The PDK used here is IHP SG13G2 with a modified .lib file: the timing, capacitance and power values were changed, while the .lef, .gds and wire RC files are unchanged. All results below are for the modified .lib, and differ from what the original PDK gives.

## src/rtl/core_pkg.sv

```systemverilog
// Shared core definitions used by Decode, the Decode/Execute pipeline
// register and the execution units.
//   XLEN        : operand data width
//   REG_ADDR_W  : register index width
//   EXEC_TYPE_W : execute-type code width
//   exec_type_e : execute-type encoding carried from Decode to Execute
package core_pkg;

  localparam int XLEN        = 32;
  localparam int REG_ADDR_W  = 5;
  localparam int EXEC_TYPE_W = 5;

  typedef enum logic [EXEC_TYPE_W-1:0] {
    EXEC_ADD   = 5'd0,
    EXEC_SUB   = 5'd1,
    EXEC_SLL   = 5'd2,
    EXEC_SLT   = 5'd3,
    EXEC_SLTU  = 5'd4,
    EXEC_XOR   = 5'd5,
    EXEC_SRL   = 5'd6,
    EXEC_SRA   = 5'd7,
    EXEC_OR    = 5'd8,
    EXEC_AND   = 5'd9,
    EXEC_MUL   = 5'd10,
    EXEC_MULH  = 5'd11,
    EXEC_LOAD  = 5'd12,
    EXEC_STORE = 5'd13
  } exec_type_e;

  // True when no unit is selected and nothing is written back.
  function automatic logic is_bubble(input logic reg_write, input logic au,
                                     input logic mul, input logic lsu);
    return !(reg_write | au | mul | lsu);
  endfunction

endpackage

```

## src/rtl/transfer_decode_execute_pipe_reg_en.sv

```systemverilog
// pipe_reg_en: WIDTH-bit register with asynchronous active-low clear and a
// load enable.
//   clk   : rising-edge clock
//   rst_n : async clear, active low (overrides en)
//   en    : 1 = load d on the edge, 0 = hold
//   d     : data in
//   q     : registered data out
module pipe_reg_en #(
  parameter int WIDTH = 1
) (
  input  logic             clk,
  input  logic             rst_n,
  input  logic             en,
  input  logic [WIDTH-1:0] d,
  output logic [WIDTH-1:0] q
);

  always_ff @(posedge clk or negedge rst_n) begin
    if (!rst_n)  q <= '0;
    else if (en) q <= d;
  end

endmodule

```

## src/rtl/transfer_decode_execute.sv

```systemverilog
// transfer_decode_execute: Decode -> Execute pipeline register.
// Captures operands, rd, reg_write, execute type and unit-select flags every
// rising edge unless stalled. Reset clears everything, which is a NOP bubble.
//   clk, rst_n            : clock, async active-low reset
//   stall                 : 1 = hold outputs, ignore decode inputs
//   *_decode              : fields from Decode
//   *_execute             : registered fields to Execute
module transfer_decode_execute #(
  parameter int XLEN        = core_pkg::XLEN,
  parameter int REG_ADDR_W  = core_pkg::REG_ADDR_W,
  parameter int EXEC_TYPE_W = core_pkg::EXEC_TYPE_W
) (
  input  logic                   clk,
  input  logic                   rst_n,
  input  logic                   stall,
  input  logic [XLEN-1:0]        operand1_decode,
  input  logic [XLEN-1:0]        operand2_decode,
  input  logic                   reg_write_decode,
  input  logic [REG_ADDR_W-1:0]  rd_decode,
  input  logic [EXEC_TYPE_W-1:0] execute_type_decode,
  input  logic                   au_decode,
  input  logic                   mul_decode,
  input  logic                   lsu_decode,
  output logic [XLEN-1:0]        operand1_execute,
  output logic [XLEN-1:0]        operand2_execute,
  output logic                   reg_write_execute,
  output logic [REG_ADDR_W-1:0]  rd_execute,
  output logic [EXEC_TYPE_W-1:0] execute_type_execute,
  output logic                   au_execute,
  output logic                   mul_execute,
  output logic                   lsu_execute
);

  localparam int BW = 2*XLEN + 1 + REG_ADDR_W + EXEC_TYPE_W + 3;

  logic [BW-1:0] bundle_d;
  logic [BW-1:0] bundle_q;

  // One register on the whole bundle: every field shares enable and clear,
  // so the all-zero reset value is a bubble by construction.
  assign bundle_d = {operand1_decode, operand2_decode, reg_write_decode,
                     rd_decode, execute_type_decode,
                     au_decode, mul_decode, lsu_decode};

  pipe_reg_en #(.WIDTH(BW)) u_reg (
    .clk   (clk),
    .rst_n (rst_n),
    .en    (~stall),
    .d     (bundle_d),
    .q     (bundle_q)
  );

  assign {operand1_execute, operand2_execute, reg_write_execute,
          rd_execute, execute_type_execute,
          au_execute, mul_execute, lsu_execute} = bundle_q;

endmodule

```

## config.mk

```make
export PLATFORM = ihp-sg13g2
export DESIGN_NAME = transfer_decode_execute
export DESIGN_NICKNAME = d
export VERILOG_FILES = /design/src/rtl/core_pkg.sv /design/src/rtl/transfer_decode_execute_pipe_reg_en.sv /design/src/rtl/transfer_decode_execute.sv
export SDC_FILE = /design/constraint.sdc
export NUM_CORES = 1
export LEC_CHECK = 0
export BUFFER_PORTS_ARGS = -buffer_cell sg13g2_buf_1
export CAP_MARGIN = 20
export CELL_PAD_IN_SITES_DETAIL_PLACEMENT = 1
export CELL_PAD_IN_SITES_GLOBAL_PLACEMENT = 1
export CORE_ASPECT_RATIO = 0.5
export CORE_UTILIZATION = 30
export DETAILED_ROUTE_END_ITERATION = 12
export LIB_FILES = /design/modified/sg13g2_stdcell_typ_1p20V_25C.lib
export PLACE_DENSITY_LB_ADDON = 0.1
export SYNTH_ARGS = -nofsm -noshare
export SYNTH_HDL_FRONTEND = slang
export SYNTH_HIERARCHICAL = 1
export SYNTH_SLANG_ARGS = --single-unit
export TNS_END_PERCENT = 1
```

## constraint.sdc

```tcl
create_clock -name clk -period 0.8 [get_ports clk]
set_clock_uncertainty 0.1 [all_clocks]
set_input_delay 0.2 -clock clk [delete_from_list [all_inputs] [get_ports clk]]
set_output_delay 0.2 -clock clk [all_outputs]
set_load 0.05 [all_outputs]
```

## ihp-sg13g2_excerpts/config.mk

```make
# Some lines of ihp-sg13g2/config.mk
# A value set with ?= is a default, which the design's own settings replace.
export DONT_USE_CELLS += \
sg13g2_lgcp_1 \
sg13g2_sighold \
sg13g2_slgcp_1 \
sg13g2_dfrbp_2
export IO_PLACER_V ?= Metal2
export IO_PLACER_H ?= Metal3
export CORE_MARGIN ?= 17.5
export PLACE_DENSITY ?= 0.65
export MIN_ROUTING_LAYER    ?= Metal2
export MAX_ROUTING_LAYER    ?= Metal5
```

## ihp-sg13g2_excerpts/tech.lef

```lef
# Some lines of ihp-sg13g2/lef/sg13g2_tech.lef
LAYER Metal1
  TYPE ROUTING ;
  DIRECTION HORIZONTAL ;
  PITCH 0.42 ;
  WIDTH 0.16 ;
END Metal1
LAYER Metal2
  TYPE ROUTING ;
  DIRECTION VERTICAL ;
  PITCH 0.48 ;
  WIDTH 0.20 ;
END Metal2
LAYER Metal3
  TYPE ROUTING ;
  DIRECTION HORIZONTAL ;
  PITCH 0.42 ;
  WIDTH 0.20 ;
END Metal3
LAYER Metal4
  TYPE ROUTING ;
  DIRECTION VERTICAL ;
  PITCH 0.48 ;
  WIDTH 0.20 ;
END Metal4
LAYER Metal5
  TYPE ROUTING ;
  DIRECTION HORIZONTAL ;
  PITCH 0.42 ;
  WIDTH 0.20 ;
END Metal5
# Some lines of ihp-sg13g2/lef/sg13g2_stdcell.lef
SITE CoreSite
  CLASS CORE ;
  SIZE 0.48 BY 3.78 ;
END CoreSite
```

## ihp-sg13g2_excerpts/setRC.tcl

```tcl
# Some lines of ihp-sg13g2/setRC.tcl
# Resistance in kohm and capacitance in pF, per um of wire. Final timing uses extracted values instead.
set_layer_rc -layer Metal2 -resistance 2.53519E-03 -capacitance 1.69121E-04
set_layer_rc -layer Metal3 -resistance 1.54329E-03 -capacitance 1.82832E-04
set_layer_rc -layer Metal4 -resistance 6.31424E-04 -capacitance 1.66454E-04
set_layer_rc -layer Metal5 -resistance 6.84051E-04 -capacitance 8.57431E-05
set_wire_rc -signal -resistance 2.07259E-03 -capacitance 1.73072E-04
set_wire_rc -clock -resistance 2.48603E-03 -capacitance 1.44812E-04
```

## ihp-sg13g2_excerpts/modified/cells.lib

```liberty
/* Modified .lib (not the original IHP SG13G2 values) */
/* An excerpt, not the whole library; the values are the modified ones that the flow read. It holds,
   for a selection of cell families, the type with the most instances after synthesis of run 1. Some
   cells of the worst setup path after synthesis of run 1 are included. Some of that path's arcs
   have their delay table, with only the index points near the path's slews and loads. Where several
   tables fit an arc's edges, the slowest sets its delay; tables that set no delay on this path are
   left out. The other tables are samples, cut to their first index points. Other cells, attributes
   and tables are omitted. */
/* /design/modified/sg13g2_stdcell_typ_1p20V_25C.lib (modified) */
library (sg13g2_stdcell_typ_1p20V_25C) {
  delay_model : table_lookup;
  capacitive_load_unit (1,pf);
  leakage_power_unit : "1pW";
  time_unit : "1ns";
  voltage_unit : "1V";
  nom_voltage : 1.2;
  power_lut_template (POWER_7x7ds1) {
    variable_1 : input_transition_time;
    variable_2 : total_output_net_capacitance;
  }
  lu_table_template (TIMING_DELAY_7x7ds1) {
    variable_1 : input_net_transition;
    variable_2 : total_output_net_capacitance;
  }
  power_lut_template (passive_POWER_7x1ds1) {
    variable_1 : input_transition_time;
  }
  cell (sg13g2_buf_16) {
    area : 45.36;
    pin (X) {
      direction : "output";
      function : "A";
      timing () {
        related_pin : "A";
        timing_sense : positive_unate;
        timing_type : combinational;
        cell_rise (TIMING_DELAY_7x7ds1) {
          index_1 ("0.0186, 0.0966");
          index_2 ("0.001, 0.3744");
          values ( \
            "0.0347012, 0.080564", \
            "0.0580382, 0.104641" \
          );
        }
      }
    }
    pin (A) {
      direction : "input";
      capacitance : 0.0177319;
      rise_capacitance : 0.0180292;
      fall_capacitance : 0.0174346;
    }
  }
  cell (sg13g2_buf_8) {
    area : 23.5872;
    cell_leakage_power : 727.325;
    pin (X) {
      direction : "output";
      function : "A";
      internal_power () {
        related_pin : "A";
        rise_power (POWER_7x7ds1) {
          index_1 ("0.0186, 0.0966, 0.174");
          index_2 ("0.001, 0.1872, 0.312");
          values ( \
            "0.0402275, 0.0448283, 0.045061", \
            "0.0394351, 0.0426187, 0.0437195", \
            "0.0399303, 0.0419524, 0.0422037" \
          );
        }
      }
    }
    pin (A) {
      direction : "input";
      capacitance : 0.00890841;
      rise_capacitance : 0.0090572;
      fall_capacitance : 0.00875963;
    }
  }
  cell (sg13g2_dfrbpq_1) {
    area : 48.9888;
    cell_leakage_power : 464.57;
    pin (Q) {
      direction : "output";
      function : "IQ";
      timing () {
        related_pin : "CLK";
        timing_sense : non_unate;
        timing_type : rising_edge;
        cell_rise (TIMING_DELAY_7x7ds1) {
          index_1 ("0.0186, 0.0966, 0.174");
          index_2 ("0.001, 0.0234, 0.039");
          values ( \
            "0.0937872, 0.132934, 0.158923", \
            "0.11633, 0.155821, 0.18188", \
            "0.131731, 0.17115, 0.197203" \
          );
        }
      }
    }
    pin (CLK) {
      direction : "input";
      capacitance : 0.00379446;
      rise_capacitance : 0.00406801;
      fall_capacitance : 0.00347532;
      internal_power () {
        rise_power (passive_POWER_7x1ds1) {
          index_1 ("0.0186, 0.0966");
          values ( \
            "0.01889, 0.0182295" \
          );
        }
      }
    }
    pin (D) {
      direction : "input";
      capacitance : 0.00194488;
      rise_capacitance : 0.00193106;
      fall_capacitance : 0.00195872;
    }
    pin (RESET_B) {
      direction : "input";
      capacitance : 0.00696872;
      rise_capacitance : 0.00698233;
      fall_capacitance : 0.00695738;
    }
    ff (IQ,IQN) {
      clear : "RESET_B'";
      clocked_on : "CLK";
      next_state : "D";
    }
  }
  cell (sg13g2_inv_2) {
    area : 7.2576;
    cell_leakage_power : 144.849;
    pin (Y) {
      direction : "output";
      function : "!(A)";
      timing () {
        related_pin : "A";
        timing_sense : negative_unate;
        timing_type : combinational;
        cell_rise (TIMING_DELAY_7x7ds1) {
          index_1 ("0.0186, 0.0966");
          index_2 ("0.001, 0.0468");
          values ( \
            "0.0101926, 0.0480522", \
            "0.0191882, 0.0722281" \
          );
        }
      }
    }
    pin (A) {
      direction : "input";
      capacitance : 0.00658286;
      rise_capacitance : 0.00670062;
      fall_capacitance : 0.00646509;
    }
  }
  cell (sg13g2_mux2_1) {
    area : 18.144;
    cell_leakage_power : 167.511;
    pin (X) {
      direction : "output";
      function : "(!S*A0)+(S*A1)";
      timing () {
        related_pin : "S";
        timing_sense : negative_unate;
        timing_type : combinational;
        when : "(A0 * !A1)";
        cell_fall (TIMING_DELAY_7x7ds1) {
          index_1 ("0.0186, 0.0966, 0.174");
          index_2 ("0.001, 0.0234");
          values ( \
            "0.0734617, 0.108483", \
            "0.0911558, 0.126138", \
            "0.102431, 0.137351" \
          );
        }
      }
      internal_power () {
        related_pin : "S";
        rise_power (POWER_7x7ds1) {
          index_1 ("0.0186, 0.0966, 0.174");
          index_2 ("0.001, 0.0234, 0.039");
          values ( \
            "0.0161567, 0.0168341, 0.0168831", \
            "0.0159941, 0.0166372, 0.0167411", \
            "0.0159385, 0.0164556, 0.0165653" \
          );
        }
      }
    }
    pin (A0) {
      direction : "input";
      capacitance : 0.00328105;
      rise_capacitance : 0.00333115;
      fall_capacitance : 0.00323093;
    }
    pin (A1) {
      direction : "input";
      capacitance : 0.00340384;
      rise_capacitance : 0.00345374;
      fall_capacitance : 0.00335394;
    }
    pin (S) {
      direction : "input";
      capacitance : 0.00595937;
      rise_capacitance : 0.00601398;
      fall_capacitance : 0.00590476;
    }
  }
}
```

Results with the modified .lib:
Cells and area after synthesis of run 1, for the excerpt's cell types.
Cells by type: dfrbpq_1 (count 78, area of all instances 3821.1 µm²); mux2_1 (count 70, area of all instances 1270.1 µm²); buf_8 (count 5, area of all instances 117.9 µm²); buf_16 (count 4, area of all instances 181.4 µm²); inv_2 (count 1, area of all instances 7.3 µm²); types not in the excerpt (1) (count 8, area of all instances 159.7 µm²); total (count 166, area of all instances 5557.5 µm²).

Worst setup path after synthesis of run 1, arc by arc. OpenSTA, ideal clock, no wires.

Path type: in2reg. Arrival at the input port: 0.2000 ns.

Arc by arc: inv_2 (pins A -> Y, transitions fall -> rise, slew at the input 0.0000 ns, fanout 1, output load 0.0180 pF, arc delay 0.0208 ns); buf_16 (pins A -> X, transitions rise -> rise, slew at the input 0.0230 ns, fanout 6, output load 0.0633 pF, arc delay 0.0437 ns); buf_16 (pins A -> X, transitions rise -> rise, slew at the input 0.0185 ns, fanout 10, output load 0.0841 pF, arc delay 0.0449 ns); buf_16 (pins A -> X, transitions rise -> rise, slew at the input 0.0215 ns, fanout 10, output load 0.0601 pF, arc delay 0.0428 ns); mux2_1 (pins S -> X, transitions rise -> fall, slew at the input 0.0179 ns, fanout 1, output load 0.0020 pF, arc delay 0.0748 ns).

Arrival time: 0.4270 ns. Required time: 0.6298 ns. Slack: 0.2028 ns.

Results with the modified .lib:
==> qor.txt, run 1 <==
Status: finished with violations
Failing checks: fanout limit
Max frequency: 1390 MHz
Total number of yosys warnings: 4
Hold Path Depth: 2
Total power: 16.2 mW
Setup CP Type: flop to primary output
Critical Path Slowest Stage Cell: buf_1
WP data arrival: 0.42 ns
Clk buf depth: 2
Detailed placement HPWL: 10400 um
Drt first pass iters: 4
Slew @ Worst Pin: 0.150 ns
Vias post-DR: 1964
Post-CTS Resized: 0
Vias/cell: 5.34
Final hold violations: 0
Initial DRC count: 75
Worst skew pair latency: 0.17 ns
Worst path max stage delay: 0.14 ns
Clk slew on worst S/H paths: 0.02 ns
Cell count after synthesis: 166
Final net count: 449
Row cnt: 25
Final Cell Area: 0.00771 mm2
Max transition margin: 0.940
Total CTS buffers: 17
Largest regs: u_reg/q x78
CTS tree: done
Final min period: 0.721 ns
Leading cell types by total area after synthesis: dfrbpq_1 69%, mux2_1 23%, buf_16 3.3%, mux2_2 2.9%, buf_8 2.1%
Largest net degree at the start of global routing: 17
Setup_tns: 0 ns
Die ar.: 0.0299 mm2
I/O Buffers: 158
Post-CTS Setup Bufs: 0
Chip width: 227 um
Maxcap violations: 0
Area delta synth->final: 38.7%
GR Overflow Total: 0
Synth Register Bits: 78
Root buffer cell: buf_8
Share of the synthesized area in the top cell type: 0.688
R2R cell count: 1
Clock Sinks: 78
WL Metal2: 7540 um
Cell Area, Placed: 0.00685 mm2
Vias in the first global route: 2339
CP startpoint kind: flop
Cell taking the most area after synthesis: dfrbpq_1
Most frequent cells after synthesis: 78 x dfrbpq_1, 70 x mux2_1, 8 x mux2_2, 5 x buf_8, 4 x buf_16
DRC viols: 0
Worst EP required: 0.50 ns
Chip height: 131 um
Worst path cell trace: buf_1
Metal3 WL: 4870 um
Hold crit path type: primary input to flop
IO Pins: 159
WL/cell: 33.8 um
Final setup fails: 0
Core area: 0.0181 mm2
Critical path depth in cells: 1
Synth Area per Inst: 33.5 um2
Gr usage total: 0.0567
RSZ-0062 raised after global routing: no
Starting density of the core: 0.306
Final wirelength: 12400 um
Largest vdd supply drop: 23600 uV
Max reg flops: 78
CP delay by family, top: buffers and inverters
CP Max Fanout: 2
# Taps: 0
Reg with most FFs: u_reg/q
Ant diodes: 0
ANT nets after route: 0
H-Tree Depth: 4
Utilization after layout: 0.425
Initial antenna violation count: 0
Mapped Nets: 247
Post-CTS Hold Buffers: 0
Mapped Area: 0.00556 mm2
Gpl congestion: 0.557
Max-fanout violation count: 1
Worst path bufs/invs: 1
Share of layout cells above drive strength 1: 0.144
Final Max Tran Viols: 0
Metal4 wire length: 12 um
Sequential area share after synthesis: 0.688
Post-synth top flop: dfrbpq_1
Top-count cell post-synth: dfrbpq_1
Part of the cycle the worst path needs: 0.901
CP Capture Type: primary output
Synth unique cells: 6
Pwr dens: 2100 mW/mm2
Hold slack final: 0.0308 ns
Leak: 909 nW
First-pass GRT wire length: 18400 um
[where the power goes]
part           switching, mW  internal (mW)
clock network           1.42           3.33
logic                  0.973          0.715
registers              0.128           9.64
[cell usage in the layout, fill, tap and decap left out]
master / instances
buf_1: 162
dfrbpq_1: 78
mux2_1: 70
buf_16: 16
buf_8: 13
buf_2: 11
mux2_2: 8
dlygate4sd3_1: 5
buf_4: 4
inv_2: 1
[layer usage]
layer | vias up | share of wire | global-route usage
Metal3 | 3 | 0.39 | 0.0848
Metal5 | - | 0 | 0
Metal2 | 906 | 0.61 | 0.149
Metal1 | 1055 | - | -
Metal4 | 0 | 0.00097 | 0
[metrics by stage]
| stage | std cells | setup slack (ns) |
|---|---|---|
| floorplan | 166 | 0.203 |
| global placement | 344 | 0.104 |
| detailed placement | 344 | 0.102 |
| CTS | 363 | 0.0612 |
| global route | 368 | 0.0303 |
| finish | 368 | 0.0794 |
[worst paths after layout]
kind	start	end	slack, ns
hold reg to reg	u_reg/q[43]	u_reg/q[43]	0.08
setup reg to reg	u_reg/q[0]	u_reg/q[0]	0.46
setup / recovery	u_reg/q[26]	operand2_execute[12]	0.08
min in group asynchronous	rst_n	u_reg/q[43]	0.20
hold / removal	operand1_decode[11]	u_reg/q[57]	0.03
max in group asynchronous	rst_n	u_reg/q[33]	0.30
[kinds of logic after synthesis]
family	synth area share
multiplexers	0.257
flip-flops	0.688
buffers and inverters	0.0552
[area by class of cell]
class | instances | area [um2]
Multi-Input combinational cell | 78 | 1430
Inverter | 1 | 7.26
Clock buffer | 19 | 778
Timing Repair Buffer | 192 | 1670
Fill cell | 1161 | 10400
Sequential cell | 78 | 3820
(Power assumes the default switching activity.)
==> inputs of run 2 (changes only) <==
--- a/config.mk
+++ b/config.mk
@@ -10,10 +10,12 @@
 export CELL_PAD_IN_SITES_DETAIL_PLACEMENT = 1
 export CELL_PAD_IN_SITES_GLOBAL_PLACEMENT = 1
 export CORE_ASPECT_RATIO = 0.5
+export CORE_MARGIN = 18
 export CORE_UTILIZATION = 30
 export DETAILED_ROUTE_END_ITERATION = 12
 export LIB_FILES = /design/modified/sg13g2_stdcell_typ_1p20V_25C.lib
 export PLACE_DENSITY_LB_ADDON = 0.1
+export SLEW_MARGIN = 15
 export SYNTH_ARGS = -nofsm -noshare
 export SYNTH_HDL_FRONTEND = slang
 export SYNTH_HIERARCHICAL = 1
Results with the modified .lib:
==> run 2 against run 1 <==
Compared with the run above:
- the flow still finishes with violations (fanout limit)
- non-clock buffer count rose by 12
- first-iteration DRC count fell by 11%
- count of clock-buffer cells in the layout did not move
- hold slack improved by 0.0025 ns
- cell count rose by 3.3%
- maximum frequency rose by 0.47%
- final area rose by 0.97%
- routed wire length barely moved
- sequential power barely moved
- power fell by 0.11%
- critical endpoint is now operand2_execute[29]
- largest cell class unchanged
- largest power group unchanged
==> qor.txt, run 2 (synthesis gave the netlist of run 1 again) <==
WP data arrival: 0.42 ns (about the same)
Slew @ Worst Pin: 0.172 ns (+0.0219 ns)
Leak: 900 nW (-0.98%)
Worst skew pair latency: 0.17 ns (about the same)
Vias post-DR: 1994 (+1.5%)
Hold slack final: 0.0333 ns (+0.00249 ns)
Vias/cell: 5.25 (-1.7%)
End of the critical path: operand2_execute[29]
Clock Power Share: 0.293 (about the same)
CP Capture Type: primary output
Setup CP Type: flop to primary output
Maxcap violations: 0 (unchanged)
WL Metal2: 7050 um (-6.4%)
Final net count: 461 (+2.7%)
Internal power: 13.7 mW (about the same)
Total CTS buffers: 17 (unchanged)
Max reg flops: 78 (unchanged)
CP delay by family, top: buffers and inverters
Hold Path Depth: 2 (unchanged)
WL/cell: 32.7 um (-3.2%)
# Taps: 0 (unchanged)
Sequential power share: 0.603 (about the same)
Clk slew on worst S/H paths: 0.02 ns (about the same)
Reg2reg start: u_reg/q[3]
Metal3 WL: 5260 um (+7.8%)
Die ar.: 0.0302 mm2 (+1.2%)
Clk buf depth: 2 (unchanged)
Commonest non-fill, non-tap cell in the layout: buf_1
Chip width: 228 um (+0.44%)
Placed insts: 346 (+0.58%)
Switching share of total power: 0.154 (-0.000937)
Drt first pass iters: 4 (unchanged)
Failing checks: fanout limit
Comb power frac: 0.104 (about the same)
Final hold violations: 0 (unchanged)
Worst path max stage delay: 0.14 ns (about the same)
Vias in the first global route: 2326 (-0.56%)
ANT nets after route: 0 (unchanged)
Post-CTS Resized: 0 (unchanged)
Fin cells: 380 (+3.3%)
FF-to-FF setup slack: 0.45 ns (about the same)
Final setup fails: 0 (unchanged)
Setup_tns: 0 ns (unchanged)
Starting density of the core: 0.306 (unchanged)
Hold path start: rd_decode[2]
Worst path cell trace: buf_1
Part of the cycle the worst path needs: 0.896 (-0.00425)
Final min period: 0.717 ns (-0.00340 ns)
Final Max Tran Viols: 0 (unchanged)
IO Pins: 159 (unchanged)
Final wirelength: 12400 um (about the same)
Worst EP required: 0.50 ns (about the same)
Total power: 16.2 mW (-0.11%)
Share of layout cells above drive strength 1: 0.126 (-0.0177)
Initial antenna violation count: 0 (unchanged)
Post-CTS Setup Bufs: 0 (unchanged)
GR Overflow Total: 0 (unchanged)
Critical Path Slowest Stage Cell: buf_1
Max frequency: 1390 MHz (+0.47%)
Reg with most FFs: u_reg/q
RSZ-0062 raised after global routing: no
First-pass GRT wire length: 17800 um (-3.1%)
DRC viols: 0 (unchanged)
Ant diodes: 0 (unchanged)
Area of the multi-input gates: 0.00143 mm2 (unchanged)
CP Max Fanout: 2 (unchanged)
CTS tree: done
Hold crit path type: primary input to flop
Max-fanout violation count: 1 (unchanged)
Worst path bufs/invs: 1 (unchanged)
H-Tree Depth: 4 (unchanged)
Most frequent cells in the layout: 169 x buf_1, 78 x dfrbpq_1, 70 x mux2_1
Max transition margin: 0.931 (-0.00872)
Gr usage total: 0.0547 (-0.00195)
Initial DRC count: 67 (-11%)
Largest net degree at the start of global routing: 17 (unchanged)
Largest vdd supply drop: 21900 uV (-7.3%)
Seq. cell area: 0.00382 mm2 (unchanged)
Largest regs: u_reg/q x78
Row cnt: 25 (unchanged)
Clock Sinks: 78 (unchanged)
CP startpoint kind: flop
Root buffer cell: buf_8
Pwr dens: 2080 mW/mm2 (-1.1%)
I/O Buffers: 158 (unchanged)
Detailed placement HPWL: 10300 um (-1.4%)
R2R cell count: 1 (unchanged)
Core area: 0.0181 mm2 (unchanged)
# fillers: 1154 (-0.60%)
Switching Power: 2.50 mW (-0.72%)
FF-to-FF End: u_reg/q[3]
Gpl congestion: 0.547 (-1.9%)
Area delta synth->final: 40.0%
Metal4 wire length: 111 um (+830%)
Setup crit start: u_reg/q[43]
Status: finished with violations
Critical path depth in cells: 1 (unchanged)
Chip height: 132 um (+0.76%)
Post-CTS Hold Buffers: 0 (unchanged)
## run 2: changes by cell type in the layout (fill, tap and decap cells not counted), sizes merged
cell / change
buf: +2
dlygate4sd3: +10
## run 2: area by class of cell
type,instances,share of cell area
sequential,78,0.491
clock buffer,19,0.100
timing repair buffer,204,0.224
inverter,1,0.000933
multi-input combinational,78,0.184
## run 2: metal layers
metal | vias up | part of all wire | GRT usage
Metal2 | 908 | 0.57 | 0.135
Metal5 | - | 0 | 0
Metal1 | 1080 | - | -
Metal3 | 6 | 0.42 | 0.0891
Metal4 | 0 | 0.0089 | 0
## run 2: metrics by stage
| step | setup slack (ns) | utilization | area [um2] |
|---|---|---|---|
| 2_1_floorplan | 0.203 | - | 5560 |
| 3_3_place_gp | 0.103 | 0.372 | 6760 |
| 3_5_place_dp | 0.0859 | 0.372 | 6760 |
| 4_1_cts | 0.0580 | 0.415 | 7540 |
| 5_1_grt | 0.0260 | 0.429 | 7780 |
| 6_report | 0.0828 | 0.429 | 7780 |
## run 2: worst min path at each step
stage / to / slack [ns]
global route: u_reg/q[21] / 0.0003
global placement: u_reg/q[57] / 0.07
detailed placement: u_reg/q[45] / 0.07
CTS: u_reg/q[37] / 0.02
finish: u_reg/q[10] / 0.03
floorplan: u_reg/q[56] / 0.15
## run 2: power groups by stage
stage          clock (mW)  sequential, mW  combinational (mW)
2_1_floorplan           0            10.4               0.569
3_3_place_gp            0            9.80                1.65
3_5_place_dp            0            9.80                1.66
4_1_cts              4.83            9.77                1.66
5_1_grt              4.99            9.80                1.77
6_report             4.74            9.76                1.69
==> inputs of run 3 (changes only) <==
--- a/config.mk
+++ b/config.mk
@@ -13,6 +13,7 @@
 export CORE_MARGIN = 18
 export CORE_UTILIZATION = 30
 export DETAILED_ROUTE_END_ITERATION = 12
+export HOLD_SLACK_MARGIN = 0.05
 export LIB_FILES = /design/modified/sg13g2_stdcell_typ_1p20V_25C.lib
 export PLACE_DENSITY_LB_ADDON = 0.1
 export SLEW_MARGIN = 15
Results with the modified .lib:
==> run 3 against run 2 <==
Compared with the run above:
- the run still ends with fanout limit unresolved
- via count rose by 12%
- hold slack improved by 0.042 ns
- worst setup slack barely moved
- first-iteration DRC count rose by 15%
- final area rose by 13%
- combinational power rose by 12%
- critical path type unchanged
- largest power group unchanged
- highest routed layer unchanged
==> qor.txt, run 3 (synthesis gave the netlist of run 1 again) <==
Status: finished with violations
Failing checks: fanout limit
Row cnt: 25 (unchanged)
H-Tree Depth: 4 (unchanged)
Vias post-DR: 2229 (+12%)
Final setup fails: 0 (unchanged)
Initial antenna violation count: 0 (unchanged)
Final hold violations: 0 (unchanged)
First-pass GRT wire length: 20000 um (+12%)
Max-fanout violation count: 1 (unchanged)
WP data arrival: 0.42 ns (about the same)
Chip width: 228 um (unchanged)
Leak: 823 nW (-8.6%)
Hold path start: u_reg/q[57]
Initial DRC count: 77 (+15%)
Worst skew pair latency: 0.17 ns (about the same)
Commonest non-fill, non-tap cell in the layout: buf_1
Clk buf depth: 2 (unchanged)
IO Pins: 159 (unchanged)
Largest net degree at the start of global routing: 17 (unchanged)
Metal3 WL: 5360 um (+2.1%)
Final min period: 0.718 ns (+0.000477 ns)
Worst path bufs/invs: 1 (unchanged)
Placed insts: 346 (unchanged)
Largest regs: u_reg/q x78
Part of the cycle the worst path needs: 0.897 (about the same)
# fillers: 1107 (-4.1%)
Maxcap violations: 0 (unchanged)
Total power: 16.4 mW (+1.4%)
Pwr dens: 1860 mW/mm2 (-10%)
Gpl congestion: 0.547 (unchanged)
Max transition margin: 0.930 (-0.00112)
CP Max Fanout: 2 (unchanged)
CP delay by family, top: buffers and inverters
Final net count: 524 (+14%)
CTS tree: done
Area delta synth->final: 58.5%
Slew @ Worst Pin: 0.175 ns (+0.00281 ns)
Clock Sinks: 78 (unchanged)
Setup_tns: 0 ns (unchanged)
Drt first pass iters: 4 (unchanged)
CP Capture Type: primary output
GR Overflow Total: 0 (unchanged)
Worst path max stage delay: 0.14 ns (about the same)
Worst EP required: 0.50 ns (about the same)
Final wirelength: 13500 um (+8.9%)
Fin cells: 443 (+17%)
Largest vdd supply drop: 21900 uV (about the same)
Core area: 0.0181 mm2 (unchanged)
Clk slew on worst S/H paths: 0.02 ns (about the same)
Worst path cell trace: buf_1
Root buffer cell: buf_8
Hold slack final: 0.0750 ns (+0.0417 ns)
Most frequent cells in the layout: 169 x buf_1, 78 x dlygate4sd3_1, 78 x dfrbpq_1
Share of layout cells above drive strength 1: 0.108 (-0.0180)
Reg with most FFs: u_reg/q
Detailed placement HPWL: 10300 um (unchanged)
Critical Path Slowest Stage Cell: buf_1
Metal4 wire length: 79 um (-29%)
Vias in the first global route: 2672 (+15%)
Max frequency: 1390 MHz (about the same)
Reg2reg start: u_reg/q[4]
Setup crit start: u_reg/q[40]
Max reg flops: 78 (unchanged)
RSZ-0062 raised after global routing: no
WL Metal2: 8080 um (+15%)
Die ar.: 0.0302 mm2 (unchanged)
Chip height: 132 um (unchanged)
Hold crit path type: flop to flop
Starting density of the core: 0.306 (unchanged)
Total CTS buffers: 17 (unchanged)
ANT nets after route: 0 (unchanged)
# Taps: 0 (unchanged)
CP startpoint kind: flop
I/O Buffers: 158 (unchanged)
Ant diodes: 0 (unchanged)
DRC viols: 0 (unchanged)
Setup CP Type: flop to primary output
Vias/cell: 5.03 (-4.1%)
Gr usage total: 0.0607 (+0.00596)
Final Max Tran Viols: 0 (unchanged)
WL/cell: 30.5 um (-6.6%)
run 3: cell types whose count changed in the layout (fill, tap and decap cells not counted):
cell,previous run,this run
dlygate4sd3_1,15,78
run 3: timing repair:
item | 4_1_cts | 5_1_grt
hold endpoints to repair | 78 | 0
gates resized for setup | 0 | 0
setup buffers | 0 | 0
hold buffers | 78 | 0
run 3: final timing paths:
path | endpoint | slack, ns | cells past startpoint
max | operand2_execute[26] | 0.08 | 1
min | u_reg/q[57] | 0.07 | 1
max reg2reg | u_reg/q[4] | 0.46 | 1
min reg2reg | u_reg/q[57] | 0.07 | 1
max in group asynchronous | u_reg/q[59] | 0.30 | 2
min in group asynchronous | u_reg/q[57] | 0.15 | 2
run 3: per-layer routing:
metal / GRT usage / vias to the layer above / share of wire
Metal5: 0 / - / 0
Metal3: 0.0918 / 4 / 0.40
Metal1: - / 1207 / -
Metal4: 0 / 0 / 0.0058
Metal2: 0.158 / 1018 / 0.60
run 3: metrics by stage:
stage	setup WS, ns	utilization	instance area [um2]
global placement	0.103	0.372	6760
CTS	0.0580	0.486	8810
detailed placement	0.0859	0.372	6760
floorplan	0.203	-	5560
finish	0.0824	0.486	8810
global route	0.0260	0.486	8810
run 3: layout make-up:
type | count | area (um2) | area share
sequential | 78 | 3820 | 0.434
timing repair buffer | 267 | 2770 | 0.315
multi-input combinational | 78 | 1430 | 0.162
clock buffer | 19 | 778 | 0.0884
inverter | 1 | 7.26 | 0.000824
run 3: report_power, final:
| group | total [mW] | switching, mW | internal (mW) |
|---|---|---|---|
| Clock | 4.75 | 1.42 | 3.33 |
| Combinational | 1.90 | 1.00 | 0.895 |
| Sequential | 9.76 | 0.126 | 9.64 |
| Total | 16.4 | 2.55 | 13.9 |
